<file path="config.mk">
export PLATFORM = asap7
export DESIGN_NAME = mem_stage
export DESIGN_NICKNAME = d
export VERILOG_FILES = /design/src/rtl/mem_stage.sv
export SDC_FILE = /design/constraint.sdc
export NUM_CORES = 1
export LEC_CHECK = 0
export ABC_CLOCK_PERIOD_IN_PS = 414
export BUFFER_PORTS_ARGS = -buffer_cell BUFx4_ASAP7_75t_R
export CAP_MARGIN = 5
export CORE_ASPECT_RATIO = 0.5
export CORE_MARGIN = 1
export CORE_UTILIZATION = 54
export CORNER = TC
export CTS_BUF_LIST = BUFx4_ASAP7_75t_R BUFx8_ASAP7_75t_R
export CTS_CLUSTER_DIAMETER = 25
export DETAILED_ROUTE_END_ITERATION = 6
export PLACE_DENSITY = 0.83
export SLEW_MARGIN = 10
export SYNTH_ARGS = -nofsm -noshare
export SYNTH_HDL_FRONTEND = slang
export SYNTH_SLANG_ARGS = --single-unit
</file>
<file path="constraint.sdc">
# times in ps, capacitances in fF
create_clock -name clk -period 414 [get_ports clk]
set_input_delay 82.8 -clock clk [delete_from_list [all_inputs] [get_ports clk]]
set_output_delay 82.8 -clock clk [all_outputs]
set_load 1 [all_outputs]
</file>
<file path="src/rtl/mem_stage.sv">
// Memory-access stage of the RV32 pipeline: ALU results pass through, loads/stores
// run a req/ready/rvalid handshake with data memory and stall EX/M until done.
module mem_stage #(
   parameter int unsigned ADDR_W = 32
) (
   input  logic              clk,
   input  logic              rst,
   input  logic              in_valid,
   input  logic [4:0]        rd_addr_in,
   input  logic [31:0]       rd_in,
   input  logic              writeback_en_in,
   input  logic              writeback_from_mem_in,
   input  logic              store_en_in,
   input  logic [31:0]       store_data_in,
   input  logic [1:0]        mem_size_in,
   input  logic              mem_unsigned_in,
   output logic              stall,
   output logic              dmem_req,
   output logic              dmem_we,
   output logic [ADDR_W-1:0] dmem_addr,
   output logic [31:0]       dmem_wdata,
   output logic [3:0]        dmem_be,
   input  logic              dmem_ready,
   input  logic              dmem_rvalid,
   input  logic [31:0]       dmem_rdata,
   output logic              wb_valid,
   output logic [4:0]        wb_rd_addr,
   output logic [31:0]       wb_data,
   output logic              wb_en,
   output logic              misalign_fault
);

   typedef enum logic [1:0] {S_IDLE, S_REQ, S_WAIT} state_t;

   state_t state_q, state_d;

   // captured request
   logic [ADDR_W-1:0] addr_q, addr_d;
   logic [1:0]        size_q, size_d;
   logic              uns_q, uns_d;
   logic [4:0]        rd_q, rd_d;
   logic              wben_q, wben_d;
   logic              we_q, we_d;
   logic [3:0]        be_q, be_d;
   logic [31:0]       wdata_q, wdata_d;

   // writeback
   logic              wb_valid_q, wb_valid_d;
   logic [4:0]        wb_rd_q, wb_rd_d;
   logic [31:0]       wb_data_q, wb_data_d;
   logic              wb_en_q, wb_en_d;
   logic              fault_q, fault_d;

   logic              cap_en;
   logic              mem_op;
   logic              misaligned;
   logic [ADDR_W-1:0] eff_addr;
   logic [3:0]        req_be;
   logic [31:0]       req_wdata;
   logic [31:0]       rdata_sh;
   logic [31:0]       load_res;

   assign eff_addr = rd_in[ADDR_W-1:0];
   assign mem_op   = in_valid & (writeback_from_mem_in | store_en_in);

   // size 11 behaves as word, so bit 1 alone selects word
   assign misaligned = (mem_size_in == 2'b01 && eff_addr[0]) ||
                       (mem_size_in[1] && eff_addr[1:0] != 2'b00);

   always_comb begin
      req_be    = 4'b1111;
      req_wdata = store_data_in;
      case (mem_size_in)
         2'b00: begin
            req_be    = 4'b0001 << eff_addr[1:0];
            req_wdata = {4{store_data_in[7:0]}};
         end
         2'b01: begin
            req_be    = 4'b0011 << eff_addr[1:0];
            req_wdata = {2{store_data_in[15:0]}};
         end
         default: begin
            req_be    = 4'b1111;
            req_wdata = store_data_in;
         end
      endcase
   end

   assign rdata_sh = dmem_rdata >> {addr_q[1:0], 3'b000};

   always_comb begin
      load_res = rdata_sh;
      case (size_q)
         2'b00:   load_res = uns_q ? {24'd0, rdata_sh[7:0]}
                                   : {{24{rdata_sh[7]}}, rdata_sh[7:0]};
         2'b01:   load_res = uns_q ? {16'd0, rdata_sh[15:0]}
                                   : {{16{rdata_sh[15]}}, rdata_sh[15:0]};
         default: load_res = rdata_sh;
      endcase
   end

   // state register
   always_ff @(posedge clk) begin
      if (!rst) state_q <= S_IDLE;
      else      state_q <= state_d;
   end

   // next-state logic
   always_comb begin
      state_d = state_q;
      case (state_q)
         S_IDLE: if (mem_op && !misaligned) state_d = S_REQ;
         S_REQ:  if (dmem_ready) state_d = we_q ? S_IDLE : S_WAIT;
         S_WAIT: if (dmem_rvalid) state_d = S_IDLE;
         default: state_d = S_IDLE;
      endcase
   end

   // output / datapath next-state logic
   always_comb begin
      stall      = 1'b0;
      cap_en     = 1'b0;
      wb_valid_d = 1'b0;
      wb_en_d    = 1'b0;
      fault_d    = 1'b0;
      wb_data_d  = wb_data_q;
      wb_rd_d    = wb_rd_q;
      case (state_q)
         S_IDLE: begin
            if (in_valid && !mem_op) begin
               wb_valid_d = 1'b1;
               wb_data_d  = rd_in;
               wb_rd_d    = rd_addr_in;
               wb_en_d    = writeback_en_in;
            end else if (mem_op && misaligned) begin
               wb_valid_d = 1'b1;
               fault_d    = 1'b1;
            end else if (mem_op) begin
               stall  = 1'b1;
               cap_en = 1'b1;
            end
         end
         S_REQ: begin
            stall = !(we_q && dmem_ready);
            if (we_q && dmem_ready) wb_valid_d = 1'b1;
         end
         S_WAIT: begin
            stall = !dmem_rvalid;
            if (dmem_rvalid) begin
               wb_valid_d = 1'b1;
               wb_data_d  = load_res;
               wb_rd_d    = rd_q;
               wb_en_d    = wben_q;
            end
         end
         default: stall = 1'b0;
      endcase
   end

   // store wins when both load and store flags are set
   always_comb begin
      addr_d  = cap_en ? eff_addr        : addr_q;
      size_d  = cap_en ? mem_size_in     : size_q;
      uns_d   = cap_en ? mem_unsigned_in : uns_q;
      rd_d    = cap_en ? rd_addr_in      : rd_q;
      wben_d  = cap_en ? writeback_en_in : wben_q;
      we_d    = cap_en ? store_en_in     : we_q;
      be_d    = cap_en ? req_be          : be_q;
      wdata_d = cap_en ? req_wdata       : wdata_q;
   end

   always_ff @(posedge clk) begin
      if (!rst) begin
         addr_q     <= '0;
         size_q     <= 2'b00;
         uns_q      <= 1'b0;
         rd_q       <= 5'd0;
         wben_q     <= 1'b0;
         we_q       <= 1'b0;
         be_q       <= 4'd0;
         wdata_q    <= 32'd0;
         wb_valid_q <= 1'b0;
         wb_rd_q    <= 5'd0;
         wb_data_q  <= 32'd0;
         wb_en_q    <= 1'b0;
         fault_q    <= 1'b0;
      end else begin
         addr_q     <= addr_d;
         size_q     <= size_d;
         uns_q      <= uns_d;
         rd_q       <= rd_d;
         wben_q     <= wben_d;
         we_q       <= we_d;
         be_q       <= be_d;
         wdata_q    <= wdata_d;
         wb_valid_q <= wb_valid_d;
         wb_rd_q    <= wb_rd_d;
         wb_data_q  <= wb_data_d;
         wb_en_q    <= wb_en_d;
         fault_q    <= fault_d;
      end
   end

   assign dmem_req       = (state_q == S_REQ);
   assign dmem_we        = we_q;
   assign dmem_addr      = {addr_q[ADDR_W-1:2], 2'b00};
   assign dmem_be        = be_q;
   assign dmem_wdata     = wdata_q;
   assign wb_valid       = wb_valid_q;
   assign wb_rd_addr     = wb_rd_q;
   assign wb_data        = wb_data_q;
   assign wb_en          = wb_en_q;
   assign misalign_fault = fault_q;

endmodule

</file>
# Yosys cells after proc, flatten, opt, wreduce, memory -nomap -nowiden
# Cells that the tools add are included.
# word_totals
reg_bits,120
latch_bits,0
mem_bits_rw,0
mem_bits_ro,0
in_bits,112
mem_count,0
# op_classes
add_sub_neg,0
mul,0
div,0
n_lt_le_gt_ge,0
eq_ne,8
n_shift,3
muxes,29
bitwise_logic,4
reduce_logical,19
# op_table
operator,count
case mux 32 bit (2 select lines),3
two-way mux 32 bit,4
>> shifter 32 x 5 -> 32 bit,1
two-way mux 1 bit,10
two-way mux 5 bit,2
case mux 5 bit (2 select lines),1
two-way mux 2 bit,4
case mux 4 bit (2 select lines),1
"equality test 2 x 1 -> 1 bit, second input constant",3
logical AND 1 bit,6
logical NOT 2 bit,3
"inequality test 2 bit, second input constant",3
case mux 1 bit (3 select lines),2
case mux 2 bit (3 select lines),1
AND reduction 3 bit,2
logical NOT 1 bit,4
nonzero test 2 bit,2
"left shift 1 x 2 -> 4 bit, first input constant",1
"left shift 2 x 2 -> 4 bit, first input constant",1
OR reduction 3 bit,1
"equality test 2 bit, second input constant",1
"inequality test 2 x 1 -> 1 bit, second input constant",1
inverter 1 bit,2
case mux 1 bit (2 select lines),1
3 further kinds,3

# Depth between registers and ports, before layout
# Gate-level depths: netlist (run 1).
# depth
word_depth,7
depth_mapped,9

# Least setup slack after synthesis (run 1)
# OpenSTA, ideal clock, no wires.
# synth_path
path_kind,input to output
from,in store_en_in
to,out stall
t_arrival_ps,274.9
t_required_ps,331.2
setup_slack_ps,56.3
cell_stages,6
path_buffers,2
path_cell_list,OR2x2 BUFx2 NAND2x1 NOR2x1 BUFx2 AO221x1
# synth_via
elab_chain_cells,6
elab_cells_between_ends,9
# synth_lines
element,line_no,text
start: declaration,13,"input logic store_en_in,"
OR 1 bit *,64,assign mem_op = in_valid & (writeback_from_mem_in | store_en_in);
bitwise AND 1 bit *,64,
"two-way mux 1 bit, or another cell as far along",138,end else if (mem_op) begin
two-way mux 1 bit or logical AND 1 bit (tied branches),"135, 130",
two-way mux 1 bit *,130,if (in_valid && !mem_op) begin
case mux 1 bit (3 select lines) *,128,case (state_q)
end: declaration,17,"output logic stall,"
# Mark *: on every way between the ends. The rest lies on a longest branch, timed or not.

# Worst setup path in the final report (run 1)
# layout_path
from,reg state_q[1]
to,out stall
# layout_via
elab_chain_cells,2
elab_cells_between_ends,4
# layout_lines
element,line_no,text
start: declaration,35,"state_t state_q, state_d;"
start signal: assignment,105,else state_q <= state_d;
"equality test 2 bit, or another cell as far along",128,
case mux 1 bit (3 select lines) *,128,
# Marks and branches as above.

==> impl_metrics.ini, run 1 <==
[run_status]
status = finished clean

[timing]
setup_viol = 0
fin_crit_sh_pct = 89.6
min_period_ps = 371
report.final.slew_viol_count = 0
grt_setup_unrepaired = false
tightest_slew_ps = 229
hold_viol_final = 0
tns_ps = 0
max_slew_margin_pct = 28.6
fmax_mhz = 2700
skew_ps = 4.70

[floorplanning]
start_util_pct = 55.5
die-area_sq_um = 237
die-width_microns = 20.8
ios = 223
core_area_sq_um = 172
num_rows = 34
die_y_microns = 11.4

[critical_path]
cp-start-kind = flip-flop
critPathRequiredTime_ps = 331
path_class = flip-flop to output pin
worstPathMaxFanout = 23
arrival_ps = 288
critPathCaptureType = output pin

[clock_tree]
clockBufferDepth = 2
cts.htree.levels = 4
clk_pin_slew_ps = 16
clk-insertion-delay-late_ps = 77
cts_setup_buffers = 0
numCtsBuffers = 17
cts_root_buffer = BUFx4
postCtsHoldBufs = 0
cts_tree = built
cts_sinks = 120
cts_resized = 0

[route]
drtIter0Drc = 297
drc_errors = 0
ant_nets = 0
routed_via_density = 7.79
wl_microns = 2440
vias = 8027
drt-pass1-iter-count = 4
wl_per_cell_microns = 2.37

[layout]
mostFrequentLayoutCell = BUFx4
fillCellCount = 927
final_core_util_pct = 68.2
diodes = 0
final_nets = 1061
area_growth_pct = 22.9
drive_gt1_share_pct = 50.9
final_cell_mix = 223 x BUFx4, 121 x INVx1, 120 x DFFHQNx1

[global_routing]
grt_max_degree = 130
grt-ovfl-total = 0
grt_pass1_vias = 7186
grt_pass1_wl_microns = 3730
grt_usage_pct = 12.1

[synthesis]
ys_types = 29
yosysSeqAreaShare_pct = 36.6
yosysTopAreaCell = DFFHQNx1
netlist_area_sq_um = 95.5
ys_ff_latch = 120
ys.warnings.count = 1
synthCells = 795
syn_avg_cell_area_sq_um = 0.120
synth_top_area_share_pct = 36.6
yosys-top-cells-area = DFFHQNx1 37%, OA211x2 13%, AO21x1 7.3%, BUFx2 7.0%, OR3x1 5.8%

[min_path]
min_path_type = input port to flip-flop

[power_and_ir_drop]
p_seq_share_pct = 42.6
p_switching_mw = 0.252
p_int_mw = 0.658
power.density_mw_per_mm2 = 7750
vdd_drop_max_v = 0.00253
p_leak_nw = 117
clkPwrFrac_pct = 33.2
p_comb_share_pct = 24.3
p_sw_share_pct = 27.7

[placement]
gp_congestion = 0.588
dp_hpwl_microns = 1810
io_buffer_count = 220

[flow_run]
cap_violations = 0
## critical path, cell delays in order, from the launching register on
cell,delay [ps]
DFFHQNx1,64
INVx1,17
BUFx3,37
AND2x2,33
AO221x1,33
BUFx4,28
## kinds of logic (layout without fill, tap and decap cells)
logic type	count (synthesis)	after routing	share of synthesized area, %
AND/OR/NAND/NOR	177	177	16.5
flip-flops	120	120	36.6
buffers and inverters	220	386	13.7
AO/OA/AOI/OAI	277	277	33.1
other	1	2	0.0458
## registers in the layout, indices dropped and copies added (netlist names)
name            cells
addr_q             32
dmem_be             4
dmem_wdata         32
dmem_we             1
misalign_fault      1
rd_q                5
size_q              2
state_q             2
uns_q               1
wb_data            32
wb_en               1
wb_rd_addr          5
wb_valid            1
wben_q              1
## cell usage after synthesis, drive strengths merged
library cell and count:
OA21 41, AO22 16, AND5 1, OAI21 2, AO32 10, OA31 8
TIELO 1, AO31 1, BUF 99, AOI211 1, OR5 8, AND3 22
OR2 11, AND2 48, NAND2 19, AO21 80, NOR2 4, AO211 8
OA211 107, OR4 1, INV 121, OR3 63, AO221 2, AOI21 1
DFFHQN 120
## metrics by stage
stage | cell area, sq um | setup WS [ps] | hold slack, ps | total power, mW | std cells
floorplan | 95.6 | 56.3 | 69.2 | 0.546 | 796
global placement | 113 | 34.9 | 66.9 | 0.616 | 998
detailed placement | 113 | 28.5 | 67.3 | 0.618 | 998
CTS | 117 | 43.9 | 44.9 | 0.910 | 1030
global route | 117 | 30.1 | 42.0 | 0.931 | 1030
finish | 117 | 43.1 | 46.2 | 0.910 | 1030
## power groups by stage
stage | combinational (mW) | sequential [mW] | clock (mW)
5_1_grt | 0.230 | 0.388 | 0.313
6_report | 0.221 | 0.387 | 0.302
4_1_cts | 0.220 | 0.388 | 0.302
2_1_floorplan | 0.149 | 0.397 | 0
3_5_place_dp | 0.220 | 0.399 | 0
3_3_place_gp | 0.218 | 0.398 | 0
## final cells by class
cell class              instances  area [sq um]  area share, %
inverters                     121          5.29           4.51
flip-flops and latches        120          35.0           29.8
multi-input cells             454          47.4           40.4
clock inverters                13         0.977          0.832
repair buffers                233          23.6           20.1
clock buffers                  19          3.11           2.65
well taps                      68          1.98           1.69
tie cells                       2        0.0875         0.0745
## layer usage
metal | part of all wire (%) | wire length (microns) | track usage [%]
M5 | 5.0 | 123 | 4.33
M4 | 13 | 319 | 3.68
M7 | 0 | 0 | 0
M6 | 0 | 0 | 0
M3 | 44 | 1070 | 21.7
M2 | 38 | 925 | 29.8
## path summary, 6_finish.rpt
kind	from	end	slack [ps]	depth (start not counted)
max reg2reg	state_q[1]$_SDFFE_PN0P_	wb_data[13]$_SDFFE_PN0P_	81	6
min reg2reg	wb_data[12]$_SDFFE_PN0P_	wb_data[12]$_SDFFE_PN0P_	68	2
min	mem_unsigned_in	uns_q$_SDFFE_PN0P_	46	2
max	state_q[1]$_SDFFE_PN0P_	stall	43	5
No activity file was read; power rests on OpenSTA's default activity.
==> run 2: changes to the inputs <==
--- a/config.mk
+++ b/config.mk
@@ -6,7 +6,7 @@
 export NUM_CORES = 1
 export LEC_CHECK = 0
 export ABC_CLOCK_PERIOD_IN_PS = 414
-export BUFFER_PORTS_ARGS = -buffer_cell BUFx4_ASAP7_75t_R
+export BUFFER_PORTS_ARGS = -buffer_cell BUFx2_ASAP7_75t_R
 export CAP_MARGIN = 5
 export CORE_ASPECT_RATIO = 0.5
 export CORE_MARGIN = 1
==> run 2 against run 1 <==
Against the previous run:
- critical path depth unchanged
- via count up 0.14%
- clock power about the same
- largest power group unchanged
- flip-flop and latch count unchanged
- critical endpoint unchanged
==> impl_metrics.ini, run 2 (synthesized netlist as in run 1, its figures left out) <==
[run_status]
status = finished clean

[timing]
worst_slack_ps = 25.0
min_period_ps = 389
tns_ps = 0
fmax_mhz = 2570
setup_viol = 0
max_slew_margin_pct = 35.9
report.final.slew_viol_count = 0
tightest_slew_ps = 205
hold_viol_final = 0
skew_ps = 4.36
fin_crit_sh_pct = 94.0
grt_setup_unrepaired = false

[global_routing]
use_m3_pct = 21.5
grt_pass1_vias = 7330
grt_pass1_wl_microns = 3730
top_usage_layer = M2
m4_usage_pct = 4.48
grt_max_degree = 71
grtUsagem2_pct = 29.0
grt_usage_pct = 12.1
grt-ovfl-total = 0

[layout]
fin_cells = 1032
mostFrequentLayoutCell = BUFx2
fillCellCount = 935
diodes = 0
final_core_util_pct = 64.7
area_growth_pct = 16.4
final_cell_mix = 220 x BUFx2, 121 x INVx1, 120 x DFFHQNx1
drive_gt1_share_pct = 51.0
final_nets = 1063

[route]
wl_m4_microns = 358
wl_m2_microns = 894
ant_nets = 0
drc_errors = 0
routed-wl-m3_microns = 1030
vias = 8038
wl_microns = 2420
routed_via_density = 7.79
drt-pass1-iter-count = 4
wl_per_cell_microns = 2.34
drtIter0Drc = 195

[power_and_ir_drop]
p_switching_mw = 0.251
power.total_mw = 0.890
vdd_drop_max_v = 0.00316
power.density_mw_per_mm2 = 8000
p_sw_share_pct = 28.2
p_int_mw = 0.639
clkPwrFrac_pct = 34.3
p_leak_nw = 103
p_seq_share_pct = 43.6
p_comb_share_pct = 22.1

[placement]
io_buffer_count = 220
pre_cts_slack_ps = 20.1
gp_congestion = 0.591
dp_hpwl_microns = 1800
dp.cells = 1000

[clock_tree]
numCtsBuffers = 17
cts_tree = built
clk-insertion-delay-late_ps = 77
cts_setup_buffers = 0
clk_pin_slew_ps = 15
cts.htree.levels = 4
cts_resized = 0
cts_sinks = 120
clockBufferDepth = 2
cts_root_buffer = BUFx4
postCtsHoldBufs = 0

[floorplanning]
core_area_sq_um = 172
start_util_pct = 55.5
die_y_microns = 11.4
die-width_microns = 20.8
ios = 223
num_rows = 34
die-area_sq_um = 237

[critical_path]
rr_startpoint = state_q[1]$_SDFFE_PN0P_
path_class = flip-flop to output pin
arrival_ps = 306
critPathCaptureType = output pin
r2r_slack_ps = 72
r2r_end = wb_data[8]$_SDFFE_PN0P_
critPathRequiredTime_ps = 331
reg2reg_depth = 5
cp-start-kind = flip-flop
worstPathMaxFanout = 20

[min_path]
holdPathEnd = uns_q$_SDFFE_PN0P_
min_path_type = input port to flip-flop
min_from = mem_unsigned_in
whs_path_depth = 2

[flow_run]
cap_violations = 0
-- run 2: changes by cell type in the layout (fill, tap and decap cells not counted), sizes merged --
cell / delta
BUF: +3
INV: -1
-- run 2: cell type report --
| type | count | area, sq um | share of cell area, % |
|---|---|---|---|
| repair buffers | 235 | 17.4 | 15.6 |
| clock buffers | 20 | 3.21 | 2.88 |
| inverters | 121 | 5.29 | 4.76 |
| flip-flops and latches | 120 | 35.0 | 31.5 |
| multi-input cells | 454 | 47.4 | 42.6 |
| tie cells | 2 | 0.0875 | 0.0786 |
| clock inverters | 12 | 0.948 | 0.852 |
| well taps | 68 | 1.98 | 1.78 |
-- run 2: how the worst max path moves through the flow --
stage | from | endpoint | slack [ps] | cells after the start
6_report | state_q[0]$_SDFFE_PN0P_ | stall | 25 | 5
5_1_grt | state_q[0]$_SDFFE_PN0P_ | stall | 15 | 5
4_1_cts | state_q[0]$_SDFFE_PN0P_ | stall | 30 | 5
3_5_place_dp | mem_size_in[0] | state_q[0]$_SDFFE_PN0P_ | 20 | 7
3_3_place_gp | mem_size_in[0] | state_q[0]$_SDFFE_PN0P_ | 24 | 7
2_1_floorplan | store_en_in | stall | 56 | 6
-- run 2: power groups by stage --
| stage | registers (mW) | logic [mW] | clock network [mW] |
|---|---|---|---|
| global placement | 0.399 | 0.194 | 0 |
| global route | 0.389 | 0.206 | 0.317 |
| CTS | 0.388 | 0.197 | 0.306 |
| finish | 0.388 | 0.197 | 0.305 |
| detailed placement | 0.399 | 0.196 | 0 |
| floorplan | 0.397 | 0.149 | 0 |
-- run 2: routing by layer --
layer | share of wire, % | vias up
M7 | 0 | -
M5 | 5.5 | 0
M1 | - | 3041
M4 | 15 | 151
M3 | 43 | 709
M2 | 37 | 4137
M6 | 0 | 0
-- run 2: per-stage QoR --
step	hold WS (ps)	area [sq um]
final	39.6	111
after global routing	36.1	111
after CTS	38.2	111
after detailed placement	67.2	107
after global placement	66.8	107
after floorplan	69.2	95.6
-- run 2: worst max-delay path, stage by stage (launching register included) --
cell and delay (ps):
DFFHQNx1 55, BUFx3 40, INVx1 43, AND2x2 37, AO221x1 30, BUFx2 21
==> run 3: changes to the inputs <==
--- a/config.mk
+++ b/config.mk
@@ -15,6 +15,7 @@
 export CTS_BUF_LIST = BUFx4_ASAP7_75t_R BUFx8_ASAP7_75t_R
 export CTS_CLUSTER_DIAMETER = 25
 export DETAILED_ROUTE_END_ITERATION = 6
+export MAX_ROUTING_LAYER = M5
 export PLACE_DENSITY = 0.83
 export SLEW_MARGIN = 10
 export SYNTH_ARGS = -nofsm -noshare
==> run 3 against run 2 <==
Against the previous run:
- via count down 1.3%
- clock-buffer cell count shrank 1
- combinational power is essentially flat
- die area is the same
- cell count hardly changed
- global-route usage rose by 3.5 points
- sequential power about the same
- critical path depth stayed put
- final area is 0.33% higher
==> impl_metrics.ini, run 3 (synthesized netlist as in run 1, its figures left out) <==
[route]
wl_microns = 2410
drc_errors = 0
drt-pass1-iter-count = 4
wl_per_cell_microns = 2.33
routed_via_density = 7.68
drtIter0Drc = 204
ant_nets = 0
vias = 7937

[clock_tree]
clk-insertion-delay-late_ps = 77
cts.htree.levels = 4
clk_pin_slew_ps = 17
clockBufferDepth = 2
cts_tree = built
cts_root_buffer = BUFx4
cts_resized = 0
cts_setup_buffers = 0
numCtsBuffers = 17
postCtsHoldBufs = 0
cts_sinks = 120

[critical_path]
slowest_stage = DFFHQNx1
path_buf_inv = 3
critPathRequiredTime_ps = 331
cp_cell_sequence = BUFx3, INVx1, AND2x2, AO221x1, BUFx2
max_stage_delay_ps = 56
path_class = flip-flop to output pin
worstPathMaxFanout = 20
cp_top_family = buffers and inverters
cp-start-kind = flip-flop
arrival_ps = 306
critPathCaptureType = output pin
rr_startpoint = state_q[1]$_SDFFE_PN0P_
crit_start = state_q[0]$_SDFFE_PN0P_

[layout]
area_growth_pct = 16.8
fillCellCount = 967
diodes = 0
final_nets = 1064
final_core_util_pct = 64.9
mostFrequentLayoutCell = BUFx2
final_cell_mix = 220 x BUFx2, 121 x INVx1, 120 x DFFHQNx1
drive_gt1_share_pct = 51.1

[global_routing]
grt_max_degree = 71
grt_usage_pct = 15.6
grt_pass1_vias = 7269
grt_pass1_wl_microns = 3710
grt-ovfl-total = 0

[run_status]
status = finished clean

[floorplanning]
die-width_microns = 20.8
die_y_microns = 11.4
num_rows = 34
core_area_sq_um = 172
die-area_sq_um = 237
ios = 223
start_util_pct = 55.5

[min_path]
min_from = rd_addr_in[3]
min_path_type = input port to flip-flop

[power_and_ir_drop]
p_seq_share_pct = 42.7
p_switching_mw = 0.262
p_comb_share_pct = 21.7
power.total_mw = 0.908
p_sw_share_pct = 28.8
vdd_drop_max_v = 0.00332
p_leak_nw = 104
power.density_mw_per_mm2 = 8140
clkPwrFrac_pct = 35.6
p_int_mw = 0.646

[timing]
hold_viol_final = 0
tightest_slew_ps = 165
grt_setup_unrepaired = false
fmax_mhz = 2570
skew_ps = 4.20
setup_viol = 0
report.final.slew_viol_count = 0
max_slew_margin_pct = 48.5
min_period_ps = 389
tns_ps = 0
fin_crit_sh_pct = 94.0

[placement]
io_buffer_count = 220
gp_congestion = 0.669
dp_hpwl_microns = 1800

[flow_run]
cap_violations = 0
-- run 3: metal layers --
metal	GRT usage [%]	wire, microns
M7	-	0
M3	21.7	1030
M5	4.33	123
M4	4.30	346
M2	28.8	904
M6	-	0
-- run 3: path summary, 6_finish.rpt --
path | slack, ps | to | depth (start not counted)
max | 25 | stall | 5
min | 38 | rd_q[3]$_SDFFE_PN0P_ | 2
max reg2reg | 72 | wb_data[10]$_SDFFE_PN0P_ | 5
min reg2reg | 67 | wb_data[13]$_SDFFE_PN0P_ | 2
-- run 3: final cells by class --
class                   instances  area, sq um  area share (%)
clock buffers                  19         3.25            2.91
clock inverters                13         1.18            1.06
inverters                     121         5.29            4.74
multi-input cells             454         47.4            42.4
flip-flops and latches        120         35.0            31.4
well taps                      68         1.98            1.78
tie cells                       2       0.0875          0.0784
repair buffers                236         17.4            15.6
-- run 3: power by group through the flow --
stage	Clock, mW	Sequential (mW)	Combinational, mW
after detailed placement	0	0.399	0.196
after CTS	0.323	0.388	0.197
final	0.324	0.387	0.197
after global routing	0.335	0.388	0.206
after global placement	0	0.399	0.194
after floorplan	0	0.397	0.149
-- run 3: through the flow --
step	setup slack, ps	cell area [sq um]	hold slack [ps]	std cells
floorplan	56.3	95.6	69.2	796
global placement	53.8	107	66.8	1001
detailed placement	52.5	107	67.2	1001
CTS	27.1	112	37.2	1033
global route	13.0	112	35.3	1033
finish	24.9	112	38.1	1033
